==> src/rtl/boot_store_pkg.sv <==
// Shared types and boot image constant for the boot_store memory.
package boot_store_pkg;

    typedef enum logic {
        IDLE,
        CLEAR
    } state_t;

    localparam int BOOT_LEN = 7;

    localparam logic [15:0] BOOT_IMAGE [BOOT_LEN] = '{
        16'hF200, 16'h4000, 16'hF800, 16'h1007,
        16'hF400, 16'h3007, 16'h4000
    };

    // Words past the end of the image read as zero.
    function automatic logic [15:0] boot_word(input int idx);
        boot_word = '0;
        for (int i = 0; i < BOOT_LEN; i++) begin
            if (idx == i) boot_word = BOOT_IMAGE[i];
        end
    endfunction

endpackage

==> src/rtl/boot_store_parity.sv <==
// Even-parity generator for write data and checker for read data.
module boot_store_parity #(
    parameter int DW = 16
) (
    input  logic [DW-1:0] wdata,
    output logic          wpar,
    input  logic [DW-1:0] rdata,
    input  logic          rpar,
    output logic          err
);

    assign wpar = ^wdata;
    assign err  = (^rdata) ^ rpar;

endmodule

==> src/rtl/boot_store.sv <==
// Boot ROM image plus writable scratch words with a sequenced clear.
// Optional per-word parity when BOOT_STORE_PARITY_EN is defined.
module boot_store
    import boot_store_pkg::*;
#(
    parameter int DW        = 16,
    parameter int AW        = 4,
    parameter int ROM_WORDS = 7
) (
    input  logic          clk,
    input  logic          rst_n,
    input  logic          cs,
    input  logic          we,
    input  logic [AW-1:0] addr,
    input  logic [DW-1:0] din,
    input  logic          clr,
    output logic [DW-1:0] dout,
    output logic          rvalid,
    output logic          busy,
    output logic          wr_err,
    output logic          perr
);

    localparam int            DEPTH   = 2 ** AW;
    localparam logic [AW-1:0] FIRST_W = AW'(ROM_WORDS);
    localparam logic [AW-1:0] LAST_W  = AW'(DEPTH - 1);
    localparam logic [AW:0]   ROM_LIM = (AW+1)'(ROM_WORDS);
    localparam bit            NO_RW   = (ROM_WORDS >= DEPTH);

    state_t        state_q, state_d;
    logic [AW-1:0] ptr_q, ptr_d;
    logic [DW-1:0] mem [DEPTH];

    logic          rom_hit;
    logic          rd_go;
    logic          err_d;
    logic          mem_we;
    logic [AW-1:0] mem_wa;
    logic [DW-1:0] mem_wd;
    logic [DW-1:0] rdata;

    assign rom_hit = {1'b0, addr} < ROM_LIM;
    assign rdata   = rom_hit ? DW'(boot_word(int'(addr))) : mem[addr];
    assign busy    = (state_q == CLEAR);

    always_comb begin
        state_d = state_q;
        ptr_d   = ptr_q;
        rd_go   = 1'b0;
        err_d   = 1'b0;
        mem_we  = 1'b0;
        mem_wa  = addr;
        mem_wd  = din;
        unique case (state_q)
            IDLE: begin
                // A clear request wins over any access in the same cycle.
                if (clr) begin
                    state_d = CLEAR;
                    ptr_d   = FIRST_W;
                    err_d   = cs && we;
                end else if (cs && we) begin
                    if (rom_hit) err_d  = 1'b1;
                    else         mem_we = 1'b1;
                end else if (cs) begin
                    rd_go = 1'b1;
                end
            end
            CLEAR: begin
                err_d = cs && we;
                if (NO_RW) begin
                    state_d = IDLE;
                end else begin
                    mem_we = 1'b1;
                    mem_wa = ptr_q;
                    mem_wd = '0;
                    if (ptr_q == LAST_W) state_d = IDLE;
                    else                 ptr_d   = ptr_q + 1'b1;
                end
            end
            default: state_d = IDLE;
        endcase
    end

    always_ff @(posedge clk or negedge rst_n) begin
        if (!rst_n) begin
            state_q <= IDLE;
            ptr_q   <= '0;
        end else begin
            state_q <= state_d;
            ptr_q   <= ptr_d;
        end
    end

    always_ff @(posedge clk or negedge rst_n) begin
        if (!rst_n) begin
            for (int i = 0; i < DEPTH; i++) mem[i] <= '0;
        end else if (mem_we) begin
            mem[mem_wa] <= mem_wd;
        end
    end

    always_ff @(posedge clk or negedge rst_n) begin
        if (!rst_n) begin
            dout   <= '0;
            rvalid <= 1'b0;
            wr_err <= 1'b0;
        end else begin
            rvalid <= rd_go;
            wr_err <= err_d;
            if (rd_go) dout <= rdata;
        end
    end

`ifdef BOOT_STORE_PARITY_EN
    logic [DEPTH-1:0] par;
    logic             wpar;
    logic             par_err;
    logic             perr_q;

    boot_store_parity #(.DW(DW)) u_parity (
        .wdata (mem_wd),
        .wpar  (wpar),
        .rdata (mem[addr]),
        .rpar  (par[addr]),
        .err   (par_err)
    );

    always_ff @(posedge clk or negedge rst_n) begin
        if (!rst_n) begin
            par    <= '0;
            perr_q <= 1'b0;
        end else begin
            if (mem_we) par[mem_wa] <= wpar;
            if (rd_go)  perr_q      <= !rom_hit && par_err;
        end
    end

    assign perr = perr_q;
`else
    assign perr = 1'b0;
`endif

endmodule
==> config.mk <==
export PLATFORM = ihp-sg13g2
export DESIGN_NAME = boot_store
export DESIGN_NICKNAME = d
export VERILOG_FILES = /design/src/rtl/boot_store_pkg.sv /design/src/rtl/boot_store_parity.sv /design/src/rtl/boot_store.sv
export SDC_FILE = /design/constraint.sdc
export NUM_CORES = 1
export LEC_CHECK = 0
export BUFFER_PORTS_ARGS = -buffer_cell sg13g2_buf_2
export CAP_MARGIN = 25
export CORE_UTILIZATION = 55
export CTS_BUF_LIST = sg13g2_buf_2
export DETAILED_ROUTE_END_ITERATION = 8
export GPL_TIMING_DRIVEN = 1
export PLACE_DENSITY_LB_ADDON = 0.05
export REMOVE_ABC_BUFFERS = 1
export SLEW_MARGIN = 20
export SYNTH_ARGS = -nofsm -noshare
export SYNTH_HDL_FRONTEND = slang
export SYNTH_SLANG_ARGS = --single-unit
==> constraint.sdc <==
create_clock -name clk -period 1.6 [get_ports clk]
set_input_delay 0.24 -clock clk [delete_from_list [all_inputs] [get_ports clk]]
set_output_delay 0.24 -clock clk [all_outputs]
set_load 0.02 [all_outputs]
# == Yosys cells after proc, flatten, opt, wreduce, memory -nomap -nowiden ==
# Index checks and enable logic that the tools add are counted.
# totals
elab_cells,76
out_inout_bits,20
regBits,279
in_bits,25
# classes
n_eq_ne,9
n_reduce_logical,4
n_bitwise,3
magnitude_cmp,4
muxes,34
n_addsub,1
# op_table
operator,n
$bwmux 256,1
$mux 16,12
$bmux 16 s4,1
$demux 16 s4,1
$eq 4x4->1 const B,4
$mux 1,12
$mux 4,3
$ge 5x5->1 const B,2
$not 4->5,2
$eq 4x3->1 const B,2
$pmux 4 s2,1
$pmux 1 s2,3
$lt 5x1->1 const B,1
$add 4x1->4 const B,1
$eq 4x2->1 const B,1
$logic_not 4->1,1
$lt 4x3->1 const B,1
$ne 2x2->1 const B,2
$logic_and 1x1->1,2
$reduce_and 2->1,1
$not 1->1,1

# == Depth between registers and ports, before layout ==
# Gate-level depths: netlist (run 1).
# depth
ltp_word,9
depth_mapped,9
ltp_nobuf,6

# == Worst setup path after synthesis (run 1) ==
# Ideal clock, no wire load.
# synth_path
path_type,register to register
startpoint,reg state_q (netlist: busy)
endpoint,reg mem[101] (netlist bit)
arrival_time_ns,1.042
setup_ns,0.122
path_buffers,3
path_stages_with_launch,9
slack_ns,0.436
required_ns,1.478
cell_sequence,dfrbpq_1 > buf_16 > inv_8 > nor2_1 > a22oi_1 > nor2_2 > buf_8 > buf_16 > mux2_1
# synth_between
elab_chain_len,7
elab_cells_between_ends,11
# synth_rtl
item,line,rtl
from (decl),boot_store.sv:30,"state_t state_q, state_d;"
from (signal assigned),boot_store.sv:89,state_q <= state_d;
$mux 4,boot_store.sv:54,unique case (state_q)
$not 4->5 (implied by the code),boot_store.sv:98,mem[mem_wa] <= mem_wd;
$ge 5x5->1 (implied by the code) / $lt 5x1->1 (equally long branches),boot_store.sv:98,
$logic_and 1x1->1 (implied by the code),boot_store.sv:98,
$mux 16 (implied by the code),boot_store.sv:98,
$demux 16 s4,boot_store.sv:98,
$bwmux 256,boot_store.sv:98,
"to (signal, indexed assignment)",boot_store.sv:98,
to (decl),boot_store.sv:32,logic [DW-1:0] mem [DEPTH];
# Parallel ways exist; a longest one is shown, timed or not.
# A chain may end at the register's enable or synchronous reset.

# == Worst setup path in the final report (run 1) ==
# layout_path
startpoint,reg state_q (netlist: busy)
endpoint,reg mem[23] (netlist bit)
# The elaborated chain is that of the path after synthesis.

==> results of run 1 <==
area by class of cell:
class / instances / share of cell area [%]
flip-flops and latches: 200 / 53.31
clock buffers: 49 / 2.419
inverters: 9 / 0.3554
repair buffers: 188 / 9.418
clock inverters: 8 / 0.2369
tie cells: 1 / 0.03949
multi-input cells: 422 / 34.23
layout by cell type (no fill, tap or decap), types with 2 or more instances in the layout:
cell type / n
buf_1: 88
and2_2: 2
buf_8: 3
inv_1: 14
a21o_1: 4
inv_2: 2
nand2b_1: 23
nand2_1: 16
or2_1: 11
dlygate4sd3_1: 12
and3_1: 4
a21oi_1: 15
a22oi_1: 10
nor3_1: 3
o21ai_1: 33
and2_1: 4
nor2_1: 13
nor3_2: 2
mux2_1: 161
nor2_2: 14
nor2b_1: 53
buf_2: 124
mux4_1: 29
nand3_1: 2
a21oi_2: 3
buf_4: 10
a221oi_1: 13
dfrbpq_1: 200
stage by stage:
stage	util (%)	power [mW]	cells	hold WS, ns
after floorplan	-	12.03	632	0.2545
after global placement	57.28	13.18	807	0.2647
after detailed placement	57.30	13.28	808	0.2674
after CTS	59.04	14.90	868	0.02398
after global routing	59.52	15.50	877	0.00004569
final	59.52	14.89	877	0.06268
registers in the layout, summed over array words and instances, names as in the netlist:
name and count:
dout 16, ptr_q 4, wr_err 1, mem 177, rvalid 1, busy 1
cells by family after synthesis:
logic type	after synthesis	synth area share, %
xor+xnor	1	0.08337
other cells	1	0.04168
flops	200	56.27
compound gates	78	4.750
simple gates	153	8.170
mux	190	23.12
buf+inv	77	7.555
synthesized netlist by cell type, drive strengths merged, types with 11 or more instances:
cell / count
a21oi: 18
buf: 68
a221oi: 13
nor2: 27
mux4: 29
o21ai: 33
dfrbpq: 200
nand2b: 24
mux2: 161
nand2: 17
or2: 11
nor2b: 54
path summary, 6_finish.rpt:
check / from / slack, ns / cells after the start / end
worst max register to register: busy$_DFF_PN0_ / 0.12 / 6 / mem[23]$_DFFE_PN0P_
worst max-delay path: busy$_DFF_PN0_ / 0.12 / 6 / mem[23]$_DFFE_PN0P_
worst min-delay path: din[2] / 0.06 / 3 / mem[50]$_DFFE_PN0P_
max in group asynchronous: rst_n / 0.98 / 4 / mem[96]$_DFFE_PN0P_
worst min register to register: mem[179]$_DFFE_PN0P_ / 0.28 / 1 / mem[179]$_DFFE_PN0P_
min in group asynchronous: rst_n / 0.17 / 2 / mem[40]$_DFFE_PN0P_
power by group through the flow:
stage          clock, mW  combinational (mW)  sequential, mW
2_1_floorplan          0                2.21            9.81
3_3_place_gp           0                3.28            9.90
3_5_place_dp           0                3.33            9.95
4_1_cts             1.75                3.36            9.79
5_1_grt             1.97                3.64            9.90
6_report            1.74                3.35            9.80
what timing repair did:
action | 4_1_cts | 5_1_grt
endpoints found under the hold margin | 4 | 9
endpoints found under the setup margin | 0 | 0
hold buffers | 3 | 9
metal layers:
metal	wire [um]	share of wire, %
Metal5	178	0.56
Metal4	363	1.1
Metal3	15430	49
Metal2	15640	49
critical path, stage by stage (launching register included):
cell and delay [ns]:
dfrbpq_1 0.34, buf_1 0.24, and3_1 0.18, a21oi_2 0.06
nor2_2 0.16, buf_4 0.20, mux2_1 0.18
==> out/qor.txt, run 1 <==
Status - finished with violations
Failing checks - max-fanout violations
Routed Wire Length - 31,620 um
Htree depth - 5
Vias in the first global route - 6,619
Gr usage total - 9.472%
Routed via count - 5,895
Slew headroom - 87.17%
Metal4 Use GR - 0.06817%
Internal - 11.67 mW
Crit path max fanout - 8
Final hold vios - 0
Post-synth top area cell - dfrbpq_1
Area grow syn2layout - 5.565%
IO buf count - 43
Synth area leaders - dfrbpq_1, mux2_1, mux4_1
Peak Freq - 673.4 MHz
Initial antenna violation count - 0
Dpl hpwl - 23,950 um
Pins over their fanout limit - 1
Starting Density - 56.38%
Cts bufs inserted - 49
Clk pwr share - 11.7%
Die W - 212.9 um
Final Max Tran Viols - 0
TritonCTS clock tree - built
Post-DR vias/cell - 6.722
GR Util Metal3 - 16.75%
IO Pins - 45
Net Sw Power - 3.219 mW
Post-route cell area - 18,380 um2
Setup WS pre-CTS - 0.1118 ns
Clk buf depth - 3
Placer Congestion - 0.4796
Logic pwr share - 22.5%
CP Class - register to register
Cell variety after synth - 37
Global routing's busiest layer - Metal2
Worst-Margin Slew - 0.3218 ns
# resized after CTS - 0
Worst hold path class - input pin to register
DRT Pass-1 Iters - 4
Final setup TNS - 0 ns
Number of fill cells in the layout - 1,527
Flops & latches, synth - 200
Cells after synthesis - 700
Final period util - 92.81%
Startpoint types - register
Leakage - 888.5 nW
Synthesized area per cell - 24.87 um2
Die ar. - 45,330 um2
Tmin final - 1.485 ns
Post-synthesis sequential area ratio - 56.27%
Row cnt - 46
Core Box Area - 30,880 um2
DR WL/cell - 36.05 um
RSZ-0062 raised after global routing - false
Number of max-cap violations - 0
Reg power frac - 65.8%
Taps Inserted - 0
Mapped Area - 17,410 um2
Skew final - 0.03462 ns
Max IR drop VDD - 0.009467 V
Yosys top cell area share - 56.27%
N_diodes - 0
P per Cell Area - 810.2 nW/um2
Skew-Pair Late Insertion Delay - 0.48 ns
# DRC - 0
Fraction of layout cells with a size suffix above 1 - 18.81%
Worst-path clk slew - 0.08 ns
Synth warnings - 1
CTS root buffer - buf_2
First-pass GRT wire length - 48,460 um
Largest net degree at the start of global routing - 17
Nets - 896
DRT iter0 DRCs - 237
Metal2 usage - 21.25%
CP endpoint kind - register
Fin worst setup slack - 0.1151 ns
Top FF cell, synth - dfrbpq_1
Footprint of the multi-input gates - 6291 um2
Placed Area - 17,700 um2
Worst Path Required - 1.93 ns
Post-route ant nets - 0
WP data arrival - 1.82 ns
Final setup viols - 0
Switch share - 21.62%
Global route overflow - 0
Vert. Die Dim - 212.9 um
Clock sinks - 200
Reg area - 9798 um2
Post-CTS Setup Bufs - 0
Power figures use the tool's default switching activity.
==> run 2, diff against run 1 <==
--- a/config.mk
+++ b/config.mk
@@ -11,7 +11,7 @@
 export CTS_BUF_LIST = sg13g2_buf_2
 export DETAILED_ROUTE_END_ITERATION = 8
 export GPL_TIMING_DRIVEN = 1
-export PLACE_DENSITY_LB_ADDON = 0.05
+export PLACE_DENSITY = 0.84
 export REMOVE_ABC_BUFFERS = 1
 export SLEW_MARGIN = 20
 export SYNTH_ARGS = -nofsm -noshare
==> out/qor.txt, run 2 (same netlist as run 1, synthesis figures left out) <==
CTS root buffer - buf_2
Placed insts - 795 (-1.6%)
Htree depth - 5 (unchanged)
Number of fill cells in the layout - 1,476 (-3.3%)
Gr usage total - 9.231% (-0.24 points)
Post-route cell area - 18,280 um2 (-0.53%)
Pins over their fanout limit - 1 (unchanged)
Crit path max fanout - 8 (unchanged)
Global route overflow - 0 (unchanged)
Skew final - 0.02242 ns (-0.01220 ns)
P per Cell Area - 819.4 nW/um2 (+1.1%)
Final Max Tran Viols - 0 (unchanged)
Failing checks - max-fanout violations
Slew headroom - 86.32% (-0.85 points)
DRT iter0 DRCs - 374 (+58%)
Max IR drop VDD - 0.009681 V (+2.3%)
Max reg flops - 177 (unchanged)
Largest Register - mem
Clk buf depth - 3 (unchanged)
Dpl hpwl - 23,530 um (-1.8%)
Worst-path clk slew - 0.07 ns (about the same)
Worst-Margin Slew - 0.3430 ns (+0.02122 ns)
Startpoint types - register
Worst hold path class - input pin to register
RSZ-0062 raised after global routing - false
Status - finished with violations
Core Box Area - 30,880 um2 (unchanged)
Nets - 883 (-1.5%)
Final setup viols - 0 (unchanged)
Clock sinks - 200 (unchanged)
Setup WS pre-CTS - 0.06758 ns (-0.04420 ns)
Final hold vios - 0 (unchanged)
Final period util - 94.95% (+2.1 points)
Placer Congestion - 0.4585 (-4.4%)
Peak Freq - 658.2 MHz (-2.3%)
Worst Path Required - 1.92 ns (about the same)
RR Startpoint - busy$_DFF_PN0_
Crit path buffers/inverters - 1 (-1)
Taps Inserted - 0 (unchanged)
N_diodes - 0 (unchanged)
Largest net degree at the start of global routing - 17 (unchanged)
Cts bufs inserted - 49 (unchanged)
Vert. Die Dim - 212.9 um (unchanged)
Fraction of layout cells with a size suffix above 1 - 17.71% (-1.1 points)
Crit path from - busy$_DFF_PN0_
Total power - 14.98 mW (+0.61%)
CP Class - register to register
Top Registers - mem x177, dout x16, ptr_q x4
Row cnt - 46 (unchanged)
DRT Pass-1 Iters - 4 (unchanged)
Tmin final - 1.519 ns (+0.03425 ns)
Die W - 212.9 um (unchanged)
IO buf count - 43 (unchanged)
Die ar. - 45,330 um2 (unchanged)
Area grow syn2layout - 5.002%
# resized after CTS - 0 (unchanged)
Fin worst setup slack - 0.08080 ns (-0.03425 ns)
First-pass GRT wire length - 47,960 um (-1.0%)
Placed Area - 17,640 um2 (-0.34%)
Most common cell after layout, fill and taps aside - dfrbpq_1
Number of max-cap violations - 0 (unchanged)
Most frequent cells in the layout - dfrbpq_1, mux2_1, buf_2
Routed Wire Length - 30,940 um (-2.1%)
IO Pins - 45 (unchanged)
Post-DR vias/cell - 7.089 (+5.5%)
Post-route ant nets - 0 (unchanged)
Start point of the worst min-delay path - din[10]
WP data arrival - 1.84 ns (+0.02 ns)
DR WL/cell - 35.81 um (-0.68%)
Worst path cell trace - nor3_2 > a22oi_1 > nor2_2 > buf_8 > mux2_1
Starting Density - 56.38% (unchanged)
Layout Cells excl Fill - 864 (-1.5%)
Skew-Pair Late Insertion Delay - 0.45 ns (-0.03 ns)
Vias in the first global route - 6,539 (-1.2%)
Routed via count - 6,125 (+3.9%)
Leakage - 905.4 nW (+1.9%)
# DRC - 0 (unchanged)
Crit path max-delay family - simple AND/OR/NAND/NOR gates
Final setup TNS - 0 ns (unchanged)
TritonCTS clock tree - built
CP endpoint kind - register
Max incr delay on CP - 0.33 ns (about the same)
Critical Path Slowest Stage Cell - dfrbpq_1
Initial antenna violation count - 0 (unchanged)
-- run 2: cell count changes in the layout (fill, tap and decap cells not counted), sizes merged --
| cell | change |
|---|---|
| buf | -8 |
| dlygate4sd3 | -5 |
-- run 2: area by class of cell --
cell class              count  area [um2]  area share (%)
inverters                   9       65.32          0.3573
clock inverters             8       43.55          0.2382
multi-input cells         422        6291           34.41
clock buffers              49       444.5           2.432
tie cells                   1       7.258         0.03970
repair buffers            175        1633           8.932
flip-flops and latches    200        9798           53.59
-- run 2: final timing paths --
path / to / slack, ns / cells past startpoint
max in group asynchronous: ptr_q[2]$_DFFE_PN0P_ / 0.65 / 4
setup reg to reg: mem[39]$_DFFE_PN0P_ / 0.08 / 5
min in group asynchronous: mem[17]$_DFFE_PN0P_ / 0.41 / 2
setup / recovery: mem[39]$_DFFE_PN0P_ / 0.08 / 5
hold reg to reg: mem[181]$_DFFE_PN0P_ / 0.28 / 1
hold / removal: mem[58]$_DFFE_PN0P_ / 0.07 / 3
-- run 2: report_power, final --
| group | total, mW | switching (mW) | internal, mW |
|---|---|---|---|
| combinational | 3.42 | 1.50 | 1.92 |
| clock | 1.74 | 1.11 | 0.624 |
| sequential | 9.82 | 0.673 | 9.15 |
| total | 15.0 | 3.29 | 11.7 |
-- run 2: through the flow --
stage | util, % | hold WS [ns]
floorplan | - | 0.2545
global placement | 57.11 | 0.2662
detailed placement | 57.11 | 0.2688
CTS | 58.85 | 0.02039
global route | 59.20 | 0.002776
finish | 59.20 | 0.06677
-- run 2: per-layer routing --
layer	track usage, %	vias to the layer above	wire (um)
Metal1	-	2977	-
Metal5	0	-	55
Metal2	22.83	2982	15900
Metal4	0.1266	4	1024
Metal3	14.78	162	13960
-- run 2: worst min-delay path, stage by stage --
cell and delay, ns:
buf_2 0.06, nor2b_1 0.08, mux2_1 0.11
-- run 2: timing repair --
item	4_1_cts	5_1_grt
setup endpoints to repair	0	8
hold buffers	3	4
setup buffers	0	5
hold endpoints to repair	2	5
==> run 3, diff against run 2 <==
--- a/config.mk
+++ b/config.mk
@@ -7,11 +7,14 @@
 export LEC_CHECK = 0
 export BUFFER_PORTS_ARGS = -buffer_cell sg13g2_buf_2
 export CAP_MARGIN = 25
+export CELL_PAD_IN_SITES_DETAIL_PLACEMENT = 1
+export CELL_PAD_IN_SITES_GLOBAL_PLACEMENT = 1
+export CORE_ASPECT_RATIO = 1.4
 export CORE_UTILIZATION = 55
 export CTS_BUF_LIST = sg13g2_buf_2
 export DETAILED_ROUTE_END_ITERATION = 8
 export GPL_TIMING_DRIVEN = 1
-export PLACE_DENSITY = 0.84
+export PLACE_DENSITY = 0.95
 export REMOVE_ABC_BUFFERS = 1
 export SLEW_MARGIN = 20
 export SYNTH_ARGS = -nofsm -noshare
==> out/qor.txt, run 3 (same netlist as run 1, synthesis figures left out) <==
DRT Pass-1 Iters - 4 (unchanged)
RSZ-0062 raised after global routing - false
Die ar. - 45,510 um2 (+0.39%)
Post-DR vias/cell - 7.548 (+6.5%)
Final hold vios - 0 (unchanged)
Internal - 11.67 mW (-0.17%)
Max IR drop VDD - 0.01212 V (+25%)
Worst r2r path cells - 7 (+2)
Starting Density - 55.92% (-0.46 points)
Clock sinks - 200 (unchanged)
CP Class - register to register
Htree depth - 5 (unchanged)
First-pass GRT wire length - 54,480 um (+14%)
Clk pwr share - 11.8% (+0.2 points)
Most frequent cells in the layout - dfrbpq_1, mux2_1, buf_2
Top Registers - mem x177, dout x16, ptr_q x4
Hold Path Depth - 3 (unchanged)
Max incr delay on CP - 0.26 ns (-0.07 ns)
Post-CTS Setup Bufs - 0 (unchanged)
Crit path from - busy$_DFF_PN0_
N_diodes - 0 (unchanged)
P per Cell Area - 839.4 nW/um2 (+2.4%)
Skew final - 0.03957 ns (+0.01715 ns)
Placed Area - 17,590 um2 (-0.28%)
# DRC - 0 (unchanged)
Most common cell after layout, fill and taps aside - dfrbpq_1
Largest Register - mem
CTS root buffer - buf_2
Post-route ant nets - 0 (unchanged)
Worst flop-to-flop path endpoint - dout[14]$_DFFE_PN0P_
Routed via count - 6,476 (+5.7%)
Cts bufs inserted - 49 (unchanged)
DRT iter0 DRCs - 446 (+19%)
Crit path max-delay family - simple AND/OR/NAND/NOR gates
Gr usage total - 10.58% (+1.3 points)
Final setup viols - 0 (unchanged)
Pins over their fanout limit - 1 (unchanged)
Failing checks - max-fanout violations
Taps Inserted - 0 (unchanged)
IO buf count - 43 (unchanged)
Worst path cell trace - buf_2 > nor2_2 > nand3b_1 > nor2_2 > buf_2 > nand2b_1 > o21ai_1
CP endpoint kind - register
Area grow syn2layout - 4.127%
Worst Path Required - 1.91 ns (about the same)
Number of max-cap violations - 0 (unchanged)
Peak Freq - 673.3 MHz (+2.3%)
R2r setup slk - 0.11 ns (+0.03 ns)
Layout Cells excl Fill - 858 (-0.69%)
Switch share - 23.32% (+1.4 points)
Post-route cell area - 18,130 um2 (-0.83%)
Vert. Die Dim - 245.5 um (+15%)
Final period util - 92.82% (-2.1 points)
Critical Path Sink - dout[14]$_DFFE_PN0P_
IO Pins - 45 (unchanged)
Die W - 185.4 um (-13%)
Fin Hold WS - 0.04962 ns (-0.01715 ns)
Largest net degree at the start of global routing - 17 (unchanged)
Total power - 15.22 mW (+1.6%)
Row cnt - 55 (+20%)
Startpoint types - register
Critical Path Slowest Stage Cell - dfrbpq_2
Number of fill cells in the layout - 1,808 (+22%)
Placed insts - 798 (+0.38%)
Final Max Tran Viols - 0 (unchanged)
Nets - 877 (-0.68%)
Slew headroom - 86.91% (+0.59 points)
Crit path buffers/inverters - 2 (+1)
Fin worst setup slack - 0.1149 ns (+0.03408 ns)
Logic pwr share - 23.2% (+0.4 points)
Setup WS pre-CTS - 0.02511 ns (-0.04247 ns)
WP data arrival - 1.79 ns (-0.05 ns)
Status - finished with violations
Core Box Area - 31,140 um2 (+0.82%)
Worst-Margin Slew - 0.3281 ns (-0.01487 ns)
Tmin final - 1.485 ns (-0.03408 ns)
Worst hold path class - input pin to register
Crit path max fanout - 8 (unchanged)
Dpl hpwl - 26,900 um (+14%)
Reg power frac - 65.0% (-0.6 points)
Leakage - 833.4 nW (-7.9%)
DR WL/cell - 41.87 um (+17%)
Worst-path clk slew - 0.08 ns (about the same)
TritonCTS clock tree - built
Fraction of layout cells with a size suffix above 1 - 17.25% (-0.46 points)
Net Sw Power - 3.548 mW (+7.8%)
Vias in the first global route - 6,832 (+4.5%)
Max reg flops - 177 (unchanged)
Routed Wire Length - 35,920 um (+16%)
RR Startpoint - busy$_DFF_PN0_
Clk buf depth - 3 (unchanged)
Global route overflow - 0 (unchanged)
Placer Congestion - 0.4697 (+2.4%)
Initial antenna violation count - 0 (unchanged)
Skew-Pair Late Insertion Delay - 0.47 ns (+0.02 ns)
Worst path depth - 7 (+2)
[run 3: layer usage]
layer   up-vias  GRT usage [%]  wire length [um]
Metal5        -              0                 0
Metal4        0         0.7064              2167
Metal3      288          14.74             14260
Metal2     3232          28.16             19500
Metal1     2956              -                 -
[run 3: worst min path at each step]
| stage | end | start |
|---|---|---|
| after floorplan | mem[175]$_DFFE_PN0P_ | mem[175]$_DFFE_PN0P_ |
| after global placement | mem[175]$_DFFE_PN0P_ | mem[175]$_DFFE_PN0P_ |
| after detailed placement | mem[168]$_DFFE_PN0P_ | mem[168]$_DFFE_PN0P_ |
| after CTS | mem[125]$_DFFE_PN0P_ | din[13] |
| after global routing | mem[49]$_DFFE_PN0P_ | din[1] |
| final | mem[49]$_DFFE_PN0P_ | din[1] |
[run 3: tightest hold or removal path: stages]
cell and delay [ns]:
buf_2 0.06, nor2b_1 0.07, mux2_1 0.11
[run 3: power groups by stage]
stage / clock network, mW / logic (mW) / registers, mW
global route: 1.97 / 3.78 / 9.99
CTS: 1.76 / 3.52 / 9.88
finish: 1.80 / 3.53 / 9.89
floorplan: 0 / 2.21 / 9.81
global placement: 0 / 3.26 / 9.88
detailed placement: 0 / 3.45 / 10.0
[run 3: area by class of cell]
| cell class | instances | area, um2 | area share (%) |
|---|---|---|---|
| flip-flops and latches | 200 | 9800 | 54.05 |
| multi-input cells | 422 | 6291 | 34.70 |
| repair buffers | 169 | 1479 | 8.157 |
| clock buffers | 49 | 444.5 | 2.452 |
| inverters | 9 | 65.32 | 0.3603 |
| clock inverters | 8 | 43.55 | 0.2402 |
| tie cells | 1 | 7.258 | 0.04003 |
[run 3: repair_timing]
item / CTS / global route
endpoints found under the setup margin: 1 / 47
resized for setup: 1 / 2
hold endpoints to repair: 2 / 0
hold buffers: 3 / 0
[run 3: metrics by stage]
step	utilization, %	TNS, ns
after floorplan	-	-1.298
after global placement	56.49	0
after detailed placement	56.49	0
after CTS	58.22	0
after global routing	58.23	0
final	58.23	0
